===== src/rtl/cpu_pkg.sv =====
// Shared constants for the accumulator CPU sequencer: opcodes, T-state codes,
// control-word bit positions and the idle control word.
package cpu_pkg;

  localparam int CW_W = 15;
  typedef logic [CW_W-1:0] cw_t;

  localparam logic [3:0] OP_LDA = 4'h0;
  localparam logic [3:0] OP_ADD = 4'h1;
  localparam logic [3:0] OP_SUB = 4'h2;
  localparam logic [3:0] OP_STA = 4'h3;
  localparam logic [3:0] OP_LDI = 4'h4;
  localparam logic [3:0] OP_JMP = 4'h5;
  localparam logic [3:0] OP_JC  = 4'h6;
  localparam logic [3:0] OP_JZ  = 4'h7;
  localparam logic [3:0] OP_OUT = 4'hE;
  localparam logic [3:0] OP_HLT = 4'hF;

  localparam logic [2:0] T0     = 3'd0;
  localparam logic [2:0] T1     = 3'd1;
  localparam logic [2:0] T2     = 3'd2;
  localparam logic [2:0] T3     = 3'd3;
  localparam logic [2:0] T4     = 3'd4;
  localparam logic [2:0] T5     = 3'd5;
  localparam logic [2:0] T_HALT = 3'd7;

  localparam int CS_CP   = 14;
  localparam int CS_EP   = 13;
  localparam int CS_LP   = 12;
  localparam int CS_NLMA = 11;
  localparam int CS_NLMD = 10;
  localparam int CS_NCE  = 9;
  localparam int CS_NLR  = 8;
  localparam int CS_NLI  = 7;
  localparam int CS_NEI  = 6;
  localparam int CS_NLA  = 5;
  localparam int CS_EA   = 4;
  localparam int CS_SUB  = 3;
  localparam int CS_EU   = 2;
  localparam int CS_NLB  = 1;
  localparam int CS_NLO  = 0;

  // Active-low strobes high, active-high strobes low.
  localparam cw_t CW_IDLE = 15'h0FE3;

  // Memory-operand instructions run the full T3..T5 execute phase.
  function automatic logic is_mem_op(input logic [3:0] op);
    return (op == OP_LDA) || (op == OP_ADD) || (op == OP_SUB) || (op == OP_STA);
  endfunction

endpackage


===== src/rtl/cpu_microcode_decode.sv =====
// Combinational microcode ROM: (T-state, opcode, flags) -> control word.
module cpu_microcode_decode
  import cpu_pkg::*;
(
  input  logic [2:0] t_state,
  input  logic [3:0] opcode,
  input  logic       cf,
  input  logic       zf,
  output cw_t        cw
);

  always_comb begin
    cw = CW_IDLE;
    case (t_state)
      T0: begin
        cw[CS_EP]   = 1'b1;
        cw[CS_NLMA] = 1'b0;
      end
      T1: cw[CS_CP] = 1'b1;
      T2: begin
        cw[CS_NCE] = 1'b0;
        cw[CS_NLI] = 1'b0;
      end
      T3: begin
        case (opcode)
          OP_LDA, OP_ADD, OP_SUB, OP_STA: begin
            cw[CS_NEI]  = 1'b0;
            cw[CS_NLMA] = 1'b0;
          end
          OP_LDI: begin
            cw[CS_NEI] = 1'b0;
            cw[CS_NLA] = 1'b0;
          end
          OP_JMP: begin
            cw[CS_NEI] = 1'b0;
            cw[CS_LP]  = 1'b1;
          end
          // Conditional jumps always drive the operand; only the PC load is gated.
          OP_JC: begin
            cw[CS_NEI] = 1'b0;
            cw[CS_LP]  = cf;
          end
          OP_JZ: begin
            cw[CS_NEI] = 1'b0;
            cw[CS_LP]  = zf;
          end
          OP_OUT: begin
            cw[CS_EA]  = 1'b1;
            cw[CS_NLO] = 1'b0;
          end
          default: ;
        endcase
      end
      T4: begin
        case (opcode)
          OP_LDA: begin
            cw[CS_NCE] = 1'b0;
            cw[CS_NLA] = 1'b0;
          end
          OP_ADD, OP_SUB: begin
            cw[CS_NCE] = 1'b0;
            cw[CS_NLB] = 1'b0;
          end
          OP_STA: begin
            cw[CS_EA]   = 1'b1;
            cw[CS_NLMD] = 1'b0;
          end
          default: ;
        endcase
      end
      T5: begin
        case (opcode)
          OP_ADD: begin
            cw[CS_EU]  = 1'b1;
            cw[CS_NLA] = 1'b0;
          end
          OP_SUB: begin
            cw[CS_EU]  = 1'b1;
            cw[CS_NLA] = 1'b0;
            cw[CS_SUB] = 1'b1;
          end
          OP_STA: cw[CS_NLR] = 1'b0;
          default: ;
        endcase
      end
      default: ;
    endcase
  end

endmodule


===== src/rtl/cpu_sequencer.sv =====
// T-state sequencer: owns the state register, step edge detection and the
// advance gating that forces the idle word on non-advancing cycles.
module cpu_sequencer
  import cpu_pkg::*;
#(
  parameter int STEP_SYNC = 1
) (
  input  logic          clk,
  input  logic          rst,
  input  logic          run,
  input  logic          step,
  input  logic [3:0]    opcode,
  input  logic          cf,
  input  logic          zf,
  output logic [14:0]   control_signals,
  output logic [2:0]    t_state,
  output logic          halted
);

  logic [2:0] state_q, state_d;
  logic       step_s;
  logic       step_prev_q, step_prev_d;
  logic       step_rise;
  logic       adv;
  cw_t        dec_cw;

  generate
    if (STEP_SYNC != 0) begin : g_sync
      logic [1:0] sync_q, sync_d;
      always_comb sync_d = {sync_q[0], step};
      always_ff @(posedge clk or posedge rst) begin
        if (rst) sync_q <= '0;
        else     sync_q <= sync_d;
      end
      assign step_s = sync_q[1];
    end else begin : g_nosync
      assign step_s = step;
    end
  endgenerate

  always_comb begin
    step_prev_d = step_s;
    step_rise   = step_s & ~step_prev_q;
    adv         = run | step_rise;
  end

  always_comb begin
    state_d = state_q;
    if (adv && state_q != T_HALT) begin
      case (state_q)
        T0: state_d = T1;
        T1: state_d = T2;
        T2: state_d = T3;
        T3: begin
          if (is_mem_op(opcode))    state_d = T4;
          else if (opcode == OP_HLT) state_d = T_HALT;
          else                       state_d = T0;
        end
        T4: state_d = T5;
        default: state_d = T0;
      endcase
    end
  end

  always_ff @(posedge clk or posedge rst) begin
    if (rst) begin
      state_q     <= T0;
      step_prev_q <= 1'b0;
    end else begin
      state_q     <= state_d;
      step_prev_q <= step_prev_d;
    end
  end

  cpu_microcode_decode u_decode (
    .t_state (state_q),
    .opcode  (opcode),
    .cf      (cf),
    .zf      (zf),
    .cw      (dec_cw)
  );

  // rst gates the word directly so reset is visible in the same cycle it rises.
  always_comb begin
    control_signals = CW_IDLE;
    if (!rst && adv && state_q != T_HALT) control_signals = dec_cw;
  end

  assign t_state = state_q;
  assign halted  = (state_q == T_HALT);

endmodule


===== config.mk =====
export PLATFORM = ihp-sg13g2
export DESIGN_NAME = cpu_sequencer
export DESIGN_NICKNAME = d
export VERILOG_FILES = /design/src/rtl/cpu_pkg.sv /design/src/rtl/cpu_microcode_decode.sv /design/src/rtl/cpu_sequencer.sv
export SDC_FILE = /design/constraint.sdc
export NUM_CORES = 1
export LEC_CHECK = 0
export BUFFER_PORTS_ARGS = -buffer_cell sg13g2_buf_2
export CAP_MARGIN = 20
export CELL_PAD_IN_SITES_DETAIL_PLACEMENT = 1
export CELL_PAD_IN_SITES_GLOBAL_PLACEMENT = 1
export CORE_AREA = 18 18 81 84
export CTS_CLUSTER_SIZE = 4
export DETAILED_ROUTE_END_ITERATION = 8
export DIE_AREA = 0 0 99 102
export PLACE_DENSITY_LB_ADDON = 0.08
export SYNTH_ARGS = -nofsm -noshare
export SYNTH_HDL_FRONTEND = slang
export SYNTH_SLANG_ARGS = --single-unit
export TNS_END_PERCENT = 50

===== constraint.sdc =====
create_clock -name clk -period 0.8 [get_ports clk]
set_input_delay 0 -clock clk [delete_from_list [all_inputs] [get_ports clk]]
set_output_delay 0 -clock clk [all_outputs]
set_load 0.1 [all_outputs]

==> summary.md, run 1 <==
| Metric | Value |
|---|---|
| Core area | `0.00401 mm²` |
| GR Util All Layers | `0.0464` |
| Avg WL per Cell | `22.9 µm` |
| Register bit count reported by yosys | `6` |
| Power Total | `0.00232 W` |
| Max stage delay cell, worst path | `dfrbpq_1` |
| Mapped Cells | `74` |
| Failing checks | `negative setup slack` |
| Pwr dens | `1040 mW/mm²` |
| Leakage | `125 nW` |
| Peak supply drop | `23.5 mV` |
| CTS buffer count | `3` |
| Std-Cell Rows | `17` |
| Critical-path cell list | `nand2b_2, a21oi_2, buf_2, buf_1, buf_2, nand2_1, a21oi_2, buf_16` |
| Initial Util | `0.245` |
| Yosys cell types | `30` |
| Clock sink count | `6` |
| Clk slew on worst S/H paths | `0.04 ns` |
| Switch share | `0.444` |
| Initial antenna violation count | `0` |
| Post-route insts no fill | `141` |
| Post-Syn Nets | `84` |
| Ports | `29` |
| Buf/Inv on CP | `4` |
| Fmax | `0.952 GHz` |
| Final nets | `152` |
| Endpoint type of the worst setup path | `primary output` |
| # diodes | `0` |
| Cell internal pwr | `0.00129 W` |
| Clk pwr share | `0.066` |
| First drt pass iteration count | `4` |
| Logic pwr share | `0.689` |
| P_sw | `0.00103 W` |
| WHS | `0.198 ns` |
| Fin. Hold Viols | `0` |
| Final period utilization | `1.31` |
| Syn-to-layout area delta | `127%` |
| DIE AREA | `0.0101 mm²` |
| Die Width | `99 µm` |
| Worst Path Required | `0.80 ns` |
| Final setup vio count | `18` |
| Dpl ws | `-0.135 ns` |
| Vias in the first global route | `834` |
| Syn_area_per_cell | `13.3 µm²` |
| Synth Flop Type | `dfrbpq_1` |
| Die height | `102 µm` |
| RSZ-0062 raised after global routing | `true` |
| DP Cell Count | `130` |
| Worst EP arrival | `1.05 ns` |
| Part of the power in registers | `0.244` |
| Vias per cell | `4.96` |
| Crit Path Class | `reg2out` |
| Fin. max-slew vios | `0` |
| Share of cells above drive strength 1 | `0.468` |
| Tmin final | `1.05 ns` |
| Tightest Hold Check Type | `reg2reg` |
| Gr ovfl total | `0` |
| Dpl hpwl | `2560 µm` |
| I/O Buffers | `28` |
| Sequential fraction of the synthesis area | `0.299` |
| Total number of vias | `700` |
| Max cap viols | `0` |
| Well Taps | `0` |
| Critical-path maximum fanout | `3` |
| Post-DRT Antenna Nets | `0` |
| Skew-Pair Late Insertion Delay | `0.14 ns` |
| Wirelength, routed | `3230 µm` |
| CTS root buf | `buf_2` |
| Fin util | `0.557` |
| Gp weighted congestion | `0.472` |
| Slew headroom | `0.911` |
| Critical path's largest stage delay | `0.17 ns` |
| Actual slew at the worst max-slew pin | `0.222 ns` |
| Global-route wire length before repair | `5190 µm` |
| CTS tree | `built` |
| Startpoint Class | `flop` |
| Mapped cell area | `982 µm²` |
| Setup WS post-layout | `-0.251 ns` |
| Pins over their fanout limit | `0` |
| Drt initial violations | `20` |
| Htree depth | `1` |
| CTS max path bufs | `2` |
| Crit path max-delay family | `buffers and inverters` |
| Max Clock Skew | `0.00325 ns` |
| Status | `finished, violations left` |
| DR DRC count | `0` |
| Pin count of the biggest net entering global routing | `9` |
| Ys Warns | `1` |
-- per-layer routing --
metal	track usage	up-vias	wire [µm]
Metal3	0.0687	0	1330
Metal1	-	398	-
Metal2	0.122	302	1900
Metal5	0	-	0
Metal4	0	0	0
-- cells by family (layout without fill, tap and decap cells) --
kind of cell	count (synthesis)	in the layout	share of synthesized area
xor+xnor	2	2	0.0296
simple gates	41	41	0.414
compound gates	14	14	0.148
mux	1	1	0.0185
flops	6	6	0.299
buf+inv	10	77	0.0906
-- timing repair --
action / 4_1_cts / 5_1_grt
endpoints found under the hold margin: 1 / 0
pin swaps: 16 / 5
hold buffers: 1 / 0
gates cloned: 0 / 0
gates resized for setup: 11 / 8
setup buffers: 3 / 4
endpoints found under the setup margin: 20 / 20
-- worst paths after layout --
| kind | slack (ns) | to | cells past startpoint | start |
|---|---|---|---|---|
| worst max-delay path | -0.25 | control_signals[4] | 8 | step_prev_q |
| worst min-delay path | 0.20 | g_sync.sync_q[1] | 0 | g_sync.sync_q[0] |
| worst max register to register | -0.19 | t_state[1] | 5 | t_state[1] |
| worst min register to register | 0.20 | g_sync.sync_q[1] | 0 | g_sync.sync_q[0] |
| max in group asynchronous | 0.56 | t_state[2] | 2 | rst |
| min in group asynchronous | 0.21 | t_state[1] | 2 | rst |
-- flip-flops by register name, summed over array words and instances (netlist names) --
| signal | count |
|---|---|
| g_sync.sync_q | 2 |
| step_prev_q | 1 |
| t_state | 3 |
-- through the flow --
step | area, µm² | TNS (ns)
after floorplan | 1030 | -8.55
after global placement | 2060 | -1.00
after detailed placement | 2060 | -1.18
after CTS | 2190 | -3.39
after global routing | 2230 | -5.34
final | 2230 | -3.60
-- power groups by stage --
stage	Combinational [W]	Clock (W)	Sequential (W)
after floorplan	0.000653	0	0.000800
after global placement	0.00140	0	0.000562
after detailed placement	0.00143	0	0.000564
after CTS	0.00157	0.000156	0.000564
after global routing	0.00170	0.000170	0.000575
final	0.00160	0.000155	0.000567
-- placed cells by master (no fill, tap or decap) --
| master | synthesis | layout |
|---|---|---|
| and3_2 | 0 | 1 |
| a221oi_1 | 1 | 1 |
| mux2_1 | 1 | 1 |
| nor2_1 | 6 | 5 |
| a22oi_1 | 2 | 2 |
| buf_1 | 0 | 25 |
| and2_1 | 4 | 3 |
| nor4_2 | 0 | 3 |
| or2_1 | 1 | 1 |
| nand2b_2 | 1 | 1 |
| xor2_1 | 1 | 1 |
| o21ai_1 | 6 | 6 |
| dfrbpq_1 | 6 | 3 |
| xnor2_1 | 1 | 1 |
| nand4_1 | 4 | 4 |
| a21oi_1 | 3 | 2 |
| dlygate4sd3_1 | 0 | 1 |
| and4_1 | 2 | 2 |
| inv_1 | 6 | 6 |
| a21oi_2 | 1 | 2 |
| a21o_1 | 1 | 1 |
| nand3b_1 | 1 | 1 |
| nor3_2 | 1 | 2 |
| buf_2 | 2 | 24 |
| buf_4 | 1 | 3 |
| nand3_1 | 2 | 2 |
| nand2_1 | 7 | 3 |
| buf_8 | 1 | 2 |
| nor2b_2 | 2 | 3 |
| nor2_2 | 0 | 1 |
| dfrbpq_2 | 0 | 3 |
| buf_16 | 0 | 16 |
| and2_2 | 0 | 1 |
| nand2b_1 | 2 | 2 |
| and3_1 | 3 | 2 |
| nand2_2 | 0 | 4 |
-- synth_stat cells (2+ instances only) --
library cell	instances	area, µm²
a22oi_1	2	21.7
nand2b_1	2	18.1
and2_1	4	36.3
inv_1	6	32.7
and3_1	3	38.1
a21oi_1	3	27.2
o21ai_1	6	54.4
nor2_1	6	43.5
nor2b_2	2	25.4
nor4_1	3	32.7
dfrbpq_1	6	294
buf_2	2	18.1
nand2_1	7	50.8
nand4_1	4	43.5
and4_1	2	29.0
nand3_1	2	18.1
-- cell type report --
| class | count | area [µm²] |
|---|---|---|
| clock buffers | 4 | 34.5 |
| fillers | 265 | 1780 |
| inverters | 6 | 32.7 |
| multi-input cells | 58 | 668 |
| flip-flops and latches | 6 | 299 |
| repair buffers | 67 | 1200 |
Note: power is estimated with default switching activity, not from simulation.
==> run 2: changes to the inputs <==
- BUFFER_PORTS_ARGS: -buffer_cell sg13g2_buf_2 -> -buffer_cell sg13g2_buf_1
- clock period: 0.8 -> 1.3 ns (I/O delays scaled with it)
==> run 2 against run 1 <==
The flow now finishes without violations. Clock power is 38% lower. First-iteration DRC count is 60% higher. Via count is 14% lower. Setup slack better by 0.37 ns. Sequential share of layout area is 8.5 points higher. Global-route usage is 0.73 points lower. Wire length is 16% lower. Critical path type unchanged.
==> summary.md, run 2 (synthesis results as in run 1) <==
| Metric | Value |
|---|---|
| Status | `finished, final reports clean` |
| Fin. Hold Viols | `0 (unchanged)` |
| P_sw | `0.000575 W (-44%)` |
| CTS root buf | `buf_2` |
| Worst EP arrival | `1.18 ns (+0.13 ns)` |
| Max Clock Skew | `0.00337 ns (+0.000121 ns)` |
| Fin util | `0.340 (-0.216)` |
| Part of the power in registers | `0.334 (+0.090)` |
| Post-route insts no fill | `108 (-23%)` |
| Largest register FFs | `3 (unchanged)` |
| Critical path's largest stage delay | `0.26 ns (+0.09 ns)` |
| Crit Path Class | `reg2out` |
| # diodes | `0 (unchanged)` |
| Most common cell after layout, fill and taps aside | `buf_1` |
| Post-DRT Antenna Nets | `0 (unchanged)` |
| Fin. max-slew vios | `0 (unchanged)` |
| Final nets | `119 (-22%)` |
| Endpoint type of the worst setup path | `primary output` |
| Gr ovfl total | `0 (unchanged)` |
| Critical-path maximum fanout | `7 (+4)` |
| # Post-CTS Setup Buffers | `0 (-3)` |
| Syn-to-layout area delta | `39.0%` |
| Die Width | `99 µm (unchanged)` |
| DR DRC count | `0 (unchanged)` |
| Vias in the first global route | `660 (-21%)` |
| Clock sink count | `6 (unchanged)` |
| Dpl hpwl | `2250 µm (-12%)` |
| Pin count of the biggest net entering global routing | `9 (unchanged)` |
| Share of cells above drive strength 1 | `0.287 (-0.181)` |
| Max stage delay cell, worst path | `nand4_1` |
| Leakage | `161 nW (+29%)` |
| Vias per cell | `5.56 (+12%)` |
| Crit path max-delay family | `simple AND/OR/NAND/NOR gates` |
| Final period utilization | `0.905` |
| Layout fillers | `320 (+21%)` |
| RSZ-0062 raised after global routing | `false` |
| Die height | `102 µm (unchanged)` |
| GR Util All Layers | `0.0391 (-0.00730)` |
| Cell internal pwr | `0.000538 W (-58%)` |
| Drt initial violations | `32 (+60%)` |
| Final setup vio count | `0 (-18)` |
| Slew headroom | `0.831 (-0.0802)` |
| Setup TNS | `0 ns (+3.60 ns)` |
| Max cap viols | `0 (unchanged)` |
| Setup WS post-layout | `0.124 ns (+0.375 ns)` |
| CTS max path bufs | `2 (unchanged)` |
| Power Total | `0.00111 W (-52%)` |
| Fmax | `0.850 GHz` |
| Tightest Hold Check Type | `in2reg` |
| I/O Buffers | `28 (unchanged)` |
| CTS buffer count | `3 (unchanged)` |
| DIE AREA | `0.0101 mm² (unchanged)` |
| Dpl ws | `0.297 ns (+0.432 ns)` |
| Switch share | `0.517 (+0.0723)` |
| Htree depth | `1 (unchanged)` |
| Actual slew at the worst max-slew pin | `0.423 ns (+0.201 ns)` |
| Startpoint Class | `flop` |
| Well Taps | `0 (unchanged)` |
| Core area | `0.00401 mm² (unchanged)` |
| Ports | `29 (unchanged)` |
| Clk pwr share | `0.086 (+0.020)` |
| Global-route wire length before repair | `4280 µm (-18%)` |
| Pwr dens | `816 mW/mm² (-22%)` |
| First drt pass iteration count | `4 (unchanged)` |
| Most frequent cells in the layout | `buf_1 (18), buf_2 (9), nand2_1 (7), buf_4 (7)` |
| Critical-path cell list | `nand2b_2, a21oi_2, nand4_1, or2_1, buf_4` |
| Initial antenna violation count | `0 (unchanged)` |
| CTS tree | `built` |
| Logic pwr share | `0.580 (-0.109)` |
| Peak supply drop | `1.96 mV (-92%)` |
| Tmin final | `1.18 ns` |
| Total number of vias | `601 (-14%)` |
| Skew-Pair Late Insertion Delay | `0.15 ns (about the same)` |
| Worst Path Required | `1.30 ns (+0.50 ns)` |
| Post_cts resized | `0 (-11)` |
| Wirelength, routed | `2710 µm (-16%)` |
| Pins over their fanout limit | `0 (unchanged)` |
| Std-Cell Rows | `17 (unchanged)` |
| Clk slew on worst S/H paths | `0.04 ns (about the same)` |
| Initial Util | `0.245 (unchanged)` |
| Avg WL per Cell | `25.1 µm (+9.7%)` |
| Buf/Inv on CP | `1 (-3)` |
| Gp weighted congestion | `0.493 (+4.4%)` |
| DP Cell Count | `103 (-21%)` |
[run 2: changes by cell type in the layout (fill, tap and decap cells not counted), moves of 4 or more]
cell,delta
buf_16,-16
nand2_2,-4
nand2_1,+4
buf_2,-15
buf_1,-7
buf_4,+4
[run 2: path summary, 6_finish.rpt]
path	cells after the start	to	from	slack [ns]
worst max register to register	3	t_state[1]	t_state[1]	0.28
max in group asynchronous	2	step_prev_q	rst	1.05
worst min-delay path	3	t_state[1]	opcode[3]	0.18
worst max-delay path	5	control_signals[8]	step_prev_q	0.12
worst min register to register	0	g_sync.sync_q[1]	g_sync.sync_q[0]	0.20
min in group asynchronous	2	t_state[0]	rst	0.22
[run 2: worst min-delay path: stages]
cell and delay (ns):
buf_1 0.10, nand4_1 0.10, a221oi_1 0.09
[run 2: final cells by class]
| type | instances | area, µm² | share of cell area |
|---|---|---|---|
| flip-flops and latches | 6 | 299 | 0.219 |
| clock buffers | 4 | 34.5 | 0.0253 |
| repair buffers | 34 | 367 | 0.269 |
| inverters | 6 | 32.7 | 0.0239 |
| multi-input cells | 58 | 631 | 0.463 |
[run 2: through the flow]
stage,hold slack [ns],cell area (µm²)
finish,0.176,1360
global route,0.197,1360
CTS,0.176,1360
detailed placement,0.0916,1310
global placement,0.0868,1310
floorplan,0.0322,1020
[run 2: layer usage]
| layer | routed length [µm] | share of wire | GRT usage | vias to the layer above |
|---|---|---|---|---|
| Metal5 | 0 | 0 | 0 | - |
| Metal4 | 0 | 0 | 0 | 0 |
| Metal3 | 1140 | 0.42 | 0.0565 | 0 |
| Metal1 | - | - | - | 330 |
| Metal2 | 1570 | 0.58 | 0.105 | 271 |
[run 2: power by group through the flow]
| stage | Combinational (W) | Clock (W) | Sequential (W) |
|---|---|---|---|
| 3_3_place_gp | 0.000645 | 0 | 0.000375 |
| 5_1_grt | 0.000679 | 0.000107 | 0.000382 |
| 4_1_cts | 0.000649 | 0.0000970 | 0.000373 |
| 2_1_floorplan | 0.000401 | 0 | 0.000492 |
| 3_5_place_dp | 0.000645 | 0 | 0.000375 |
| 6_report | 0.000646 | 0.0000962 | 0.000372 |
[run 2: repair_timing]
action / 4_1_cts / 5_1_grt
hold endpoints to repair: 1 / 0
hold buffers: 1 / 0
setup endpoints to repair: 0 / 0
==> run 3: changes to the inputs <==
- ABC_AREA: default -> 1
==> run 3 against run 2 <==
Highest routed layer unchanged. Critical path depth grew 1. Clock power down 1%. Largest cell class unchanged. Area after synthesis is 11% lower.
==> summary.md, run 3 <==
| Metric | Value |
|---|---|
| Max cap viols | `0 (unchanged)` |
| CTS max path bufs | `2 (unchanged)` |
| Actual slew at the worst max-slew pin | `0.421 ns (-0.00158 ns)` |
| Top-count cell post-synth | `nand2_1` |
| Skew-Pair Late Insertion Delay | `0.14 ns (about the same)` |
| Initial Util | `0.218 (-0.0271)` |
| Critical path's largest stage delay | `0.22 ns (-0.04 ns)` |
| Ys Warns | `1 (unchanged)` |
| Reg2Reg Capture Point | `t_state[1]` |
| WHS | `0.200 ns (+0.0243 ns)` |
| Die Width | `99 µm (unchanged)` |
| Clk slew on worst S/H paths | `0.05 ns (about the same)` |
| CTS root buf | `buf_2` |
| Mapped Cells | `77 (+4.1%)` |
| Final setup vio count | `0 (unchanged)` |
| Reg area | `299 µm² (unchanged)` |
| # diodes | `0 (unchanged)` |
| Dpl hpwl | `2140 µm (-5.1%)` |
| Pin count of the biggest net entering global routing | `8 (-1)` |
| Pins over their fanout limit | `0 (unchanged)` |
| Hold EP | `g_sync.sync_q[1]` |
| Drt initial violations | `18 (-44%)` |
| Startpoint Class | `flop` |
| Well Taps | `0 (unchanged)` |
| Ports | `29 (unchanged)` |
| Most frequent cells in the layout | `buf_1 (15), nand2_1 (12), inv_1 (10), buf_2 (9), buf_4 (9)` |
| Synth Flop Type | `dfrbpq_1` |
| Critical-path maximum fanout | `5 (-2)` |
| Std-Cell Rows | `17 (unchanged)` |
| Layout fillers | `321 (+0.31%)` |
| Mapped cell area | `873 µm² (-11%)` |
| Final period utilization | `0.881 (-0.0231)` |
| CTS tree | `built` |
| # Post-CTS Setup Buffers | `0 (unchanged)` |
| Global-route wire length before repair | `4070 µm (-4.9%)` |
| Wirelength, routed | `2450 µm (-9.5%)` |
| Vias in the first global route | `655 (-0.76%)` |
| DR DRC count | `0 (unchanged)` |
| Synth area leaders | `dfrbpq_1 (34%), nand2_1 (12%), a21oi_1 (9.4%), nand3_1 (8.3%), inv_1 (6.9%)` |
| Largest family of logic cells by synthesized area | `simple AND/OR/NAND/NOR gates` |
| Most common cell after layout, fill and taps aside | `buf_1` |
| Leakage | `166 nW (+2.8%)` |
| Htree depth | `1 (unchanged)` |
| Die height | `102 µm (unchanged)` |
| Clock sink count | `6 (unchanged)` |
| Setup TNS | `0 ns (unchanged)` |
| Max Clock Skew | `0.0101 ns (+0.00674 ns)` |
| Sequential fraction of the synthesis area | `0.337 (+0.0373)` |
| Fin. max-slew vios | `0 (unchanged)` |
| Gr ovfl total | `0 (unchanged)` |
| Compound-Gate Fraction of Synth Area | `0.137 (-0.0106)` |
| Simple-gate share of the synthesized area | `0.441 (+0.0267)` |
| Cells on Worst Hold Path | `0 (-3)` |
| Xor/xnor share of the synthesized area | `0 (-0.0296)` |
| Gp weighted congestion | `0.495 (+0.51%)` |
| I/O Buffers | `28 (unchanged)` |
| Share of cells above drive strength 1 | `0.330 (+0.0433)` |
| Fin. Hold Viols | `0 (unchanged)` |
| Vias per cell | `5.05 (-9.2%)` |
| Pwr dens | `283 mW/mm² (-65%)` |
| Tightest Hold Check Type | `reg2reg` |
| Max stage delay cell, worst path | `dfrbpq_2` |
| Crit Path Class | `reg2out` |
| Fin util | `0.318 (-0.0222)` |
| Register bit count reported by yosys | `6 (unchanged)` |
| Register-to-register setup slack | `0.26 ns (-0.02 ns)` |
| Avg WL per Cell | `21.9 µm (-13%)` |
| Multi-input logic area | `535 µm² (-15%)` |
| Core area | `0.00401 mm² (unchanged)` |
| Endpoint type of the worst setup path | `primary output` |
| Slew headroom | `0.832 (about the same)` |
| Hold path startpoint | `g_sync.sync_q[0]` |
| DP Cell Count | `107 (+3.9%)` |
| Worst EP arrival | `1.15 ns (-0.03 ns)` |
| Crit path max-delay family | `simple AND/OR/NAND/NOR gates` |
| Critical-path cell list | `buf_1, nand3_1, nor2_1, nand2_2, nor3_2, buf_8` |
| Syn-to-layout area delta | `46.2%` |
| Largest register FFs | `3 (unchanged)` |
| Buf/Inv on CP | `2 (+1)` |
| Fmax | `0.873 GHz (+2.6%)` |
| Power Total | `0.000360 W (-68%)` |
| Worst reg-to-reg path cell count | `7 (+4)` |
| Yosys top cell by area | `dfrbpq_1` |
| Total number of vias | `566 (-5.8%)` |
| Multiplexer share of the synthesized area | `0 (-0.0185)` |
| GR Util All Layers | `0.0369 (-0.00219)` |
| Tmin final | `1.15 ns (-0.0300 ns)` |
| Post-route insts no fill | `112 (+3.7%)` |
| Peak supply drop | `0.918 mV (-53%)` |
| Area share of the largest cell type after synthesis | `0.337 (+0.0373)` |
| Post-Syn Nets | `87 (+3.6%)` |
| Syn_area_per_cell | `11.3 µm² (-15%)` |
| Worst r2r src | `t_state[1]` |
| Status | `finished, final reports clean` |
| Post-DRT Antenna Nets | `0 (unchanged)` |
| Post-synth top cells | `nand2_1 (14), inv_1 (11), a21oi_1 (9), nand3_1 (8), nor2_1 (7)` |
| Yosys cell types | `15 (-50%)` |
| First drt pass iteration count | `3 (-1)` |
| DIE AREA | `0.0101 mm² (unchanged)` |
| Worst Path Required | `1.30 ns (about the same)` |
| Initial antenna violation count | `0 (unchanged)` |
| Final nets | `123 (+3.4%)` |
| RSZ-0062 raised after global routing | `false` |
| CTS buffer count | `3 (unchanged)` |
run 3: where the power goes:
| group | internal, W | total [W] | switching (W) |
|---|---|---|---|
| Sequential | 0.000238 | 0.000239 | 0.000000721 |
| Combinational | 0.0000100 | 0.0000268 | 0.0000168 |
| Clock | 0.0000539 | 0.0000951 | 0.0000410 |
run 3: cell type report:
class                      instances  share of cell area
clock buffer                       4              0.0270
inverter                          13              0.0626
timing repair buffer              31               0.256
multi-input combinational         58               0.420
sequential                         6               0.235
run 3: worst max path at each step:
stage	end	startpoint	cells past startpoint	slack, ns
final	control_signals[12]	t_state[1]	6	0.15
after CTS	control_signals[12]	t_state[1]	6	0.13
after global placement	t_state[1]	t_state[1]	7	0.22
after detailed placement	t_state[1]	t_state[1]	7	0.27
after global routing	control_signals[0]	t_state[1]	5	0.01
after floorplan	control_signals[4]	t_state[0]	5	-0.56
run 3: logic make-up (layout without fill, tap and decap cells):
kind of cell | Yosys count | count (layout)
buffers and inverters | 13 | 48
DFF | 6 | 6
and+or+nand+nor | 45 | 45
AOI/OAI and AO/OA | 13 | 13
run 3: metal layers:
| layer | vias up | GRT usage | routed length, µm |
|---|---|---|---|
| Metal3 | 0 | 0.0576 | 1030 |
| Metal4 | 0 | 0 | 0 |
| Metal2 | 246 | 0.0936 | 1420 |
| Metal5 | - | 0 | 0 |
| Metal1 | 320 | - | - |
run 3: worst register-to-register path, delay by kind of cell, from the launching register on:
kind            cells  stage delay (ns)
simple gates        5             0.49
flops               1             0.22
buf+inv             1             0.14
compound gates      1             0.08
run 3: timing repair:
action | 4_1_cts | 5_1_grt
hold endpoints to repair | 1 | 0
gates resized for setup | 0 | 0
hold buffers | 1 | 0
run 3: metrics by stage:
step	area (µm²)	setup WS, ns
floorplan	914	-0.564
CTS	1280	0.131
global placement	1220	0.219
finish	1280	0.154
global route	1280	0.0143
detailed placement	1220	0.269
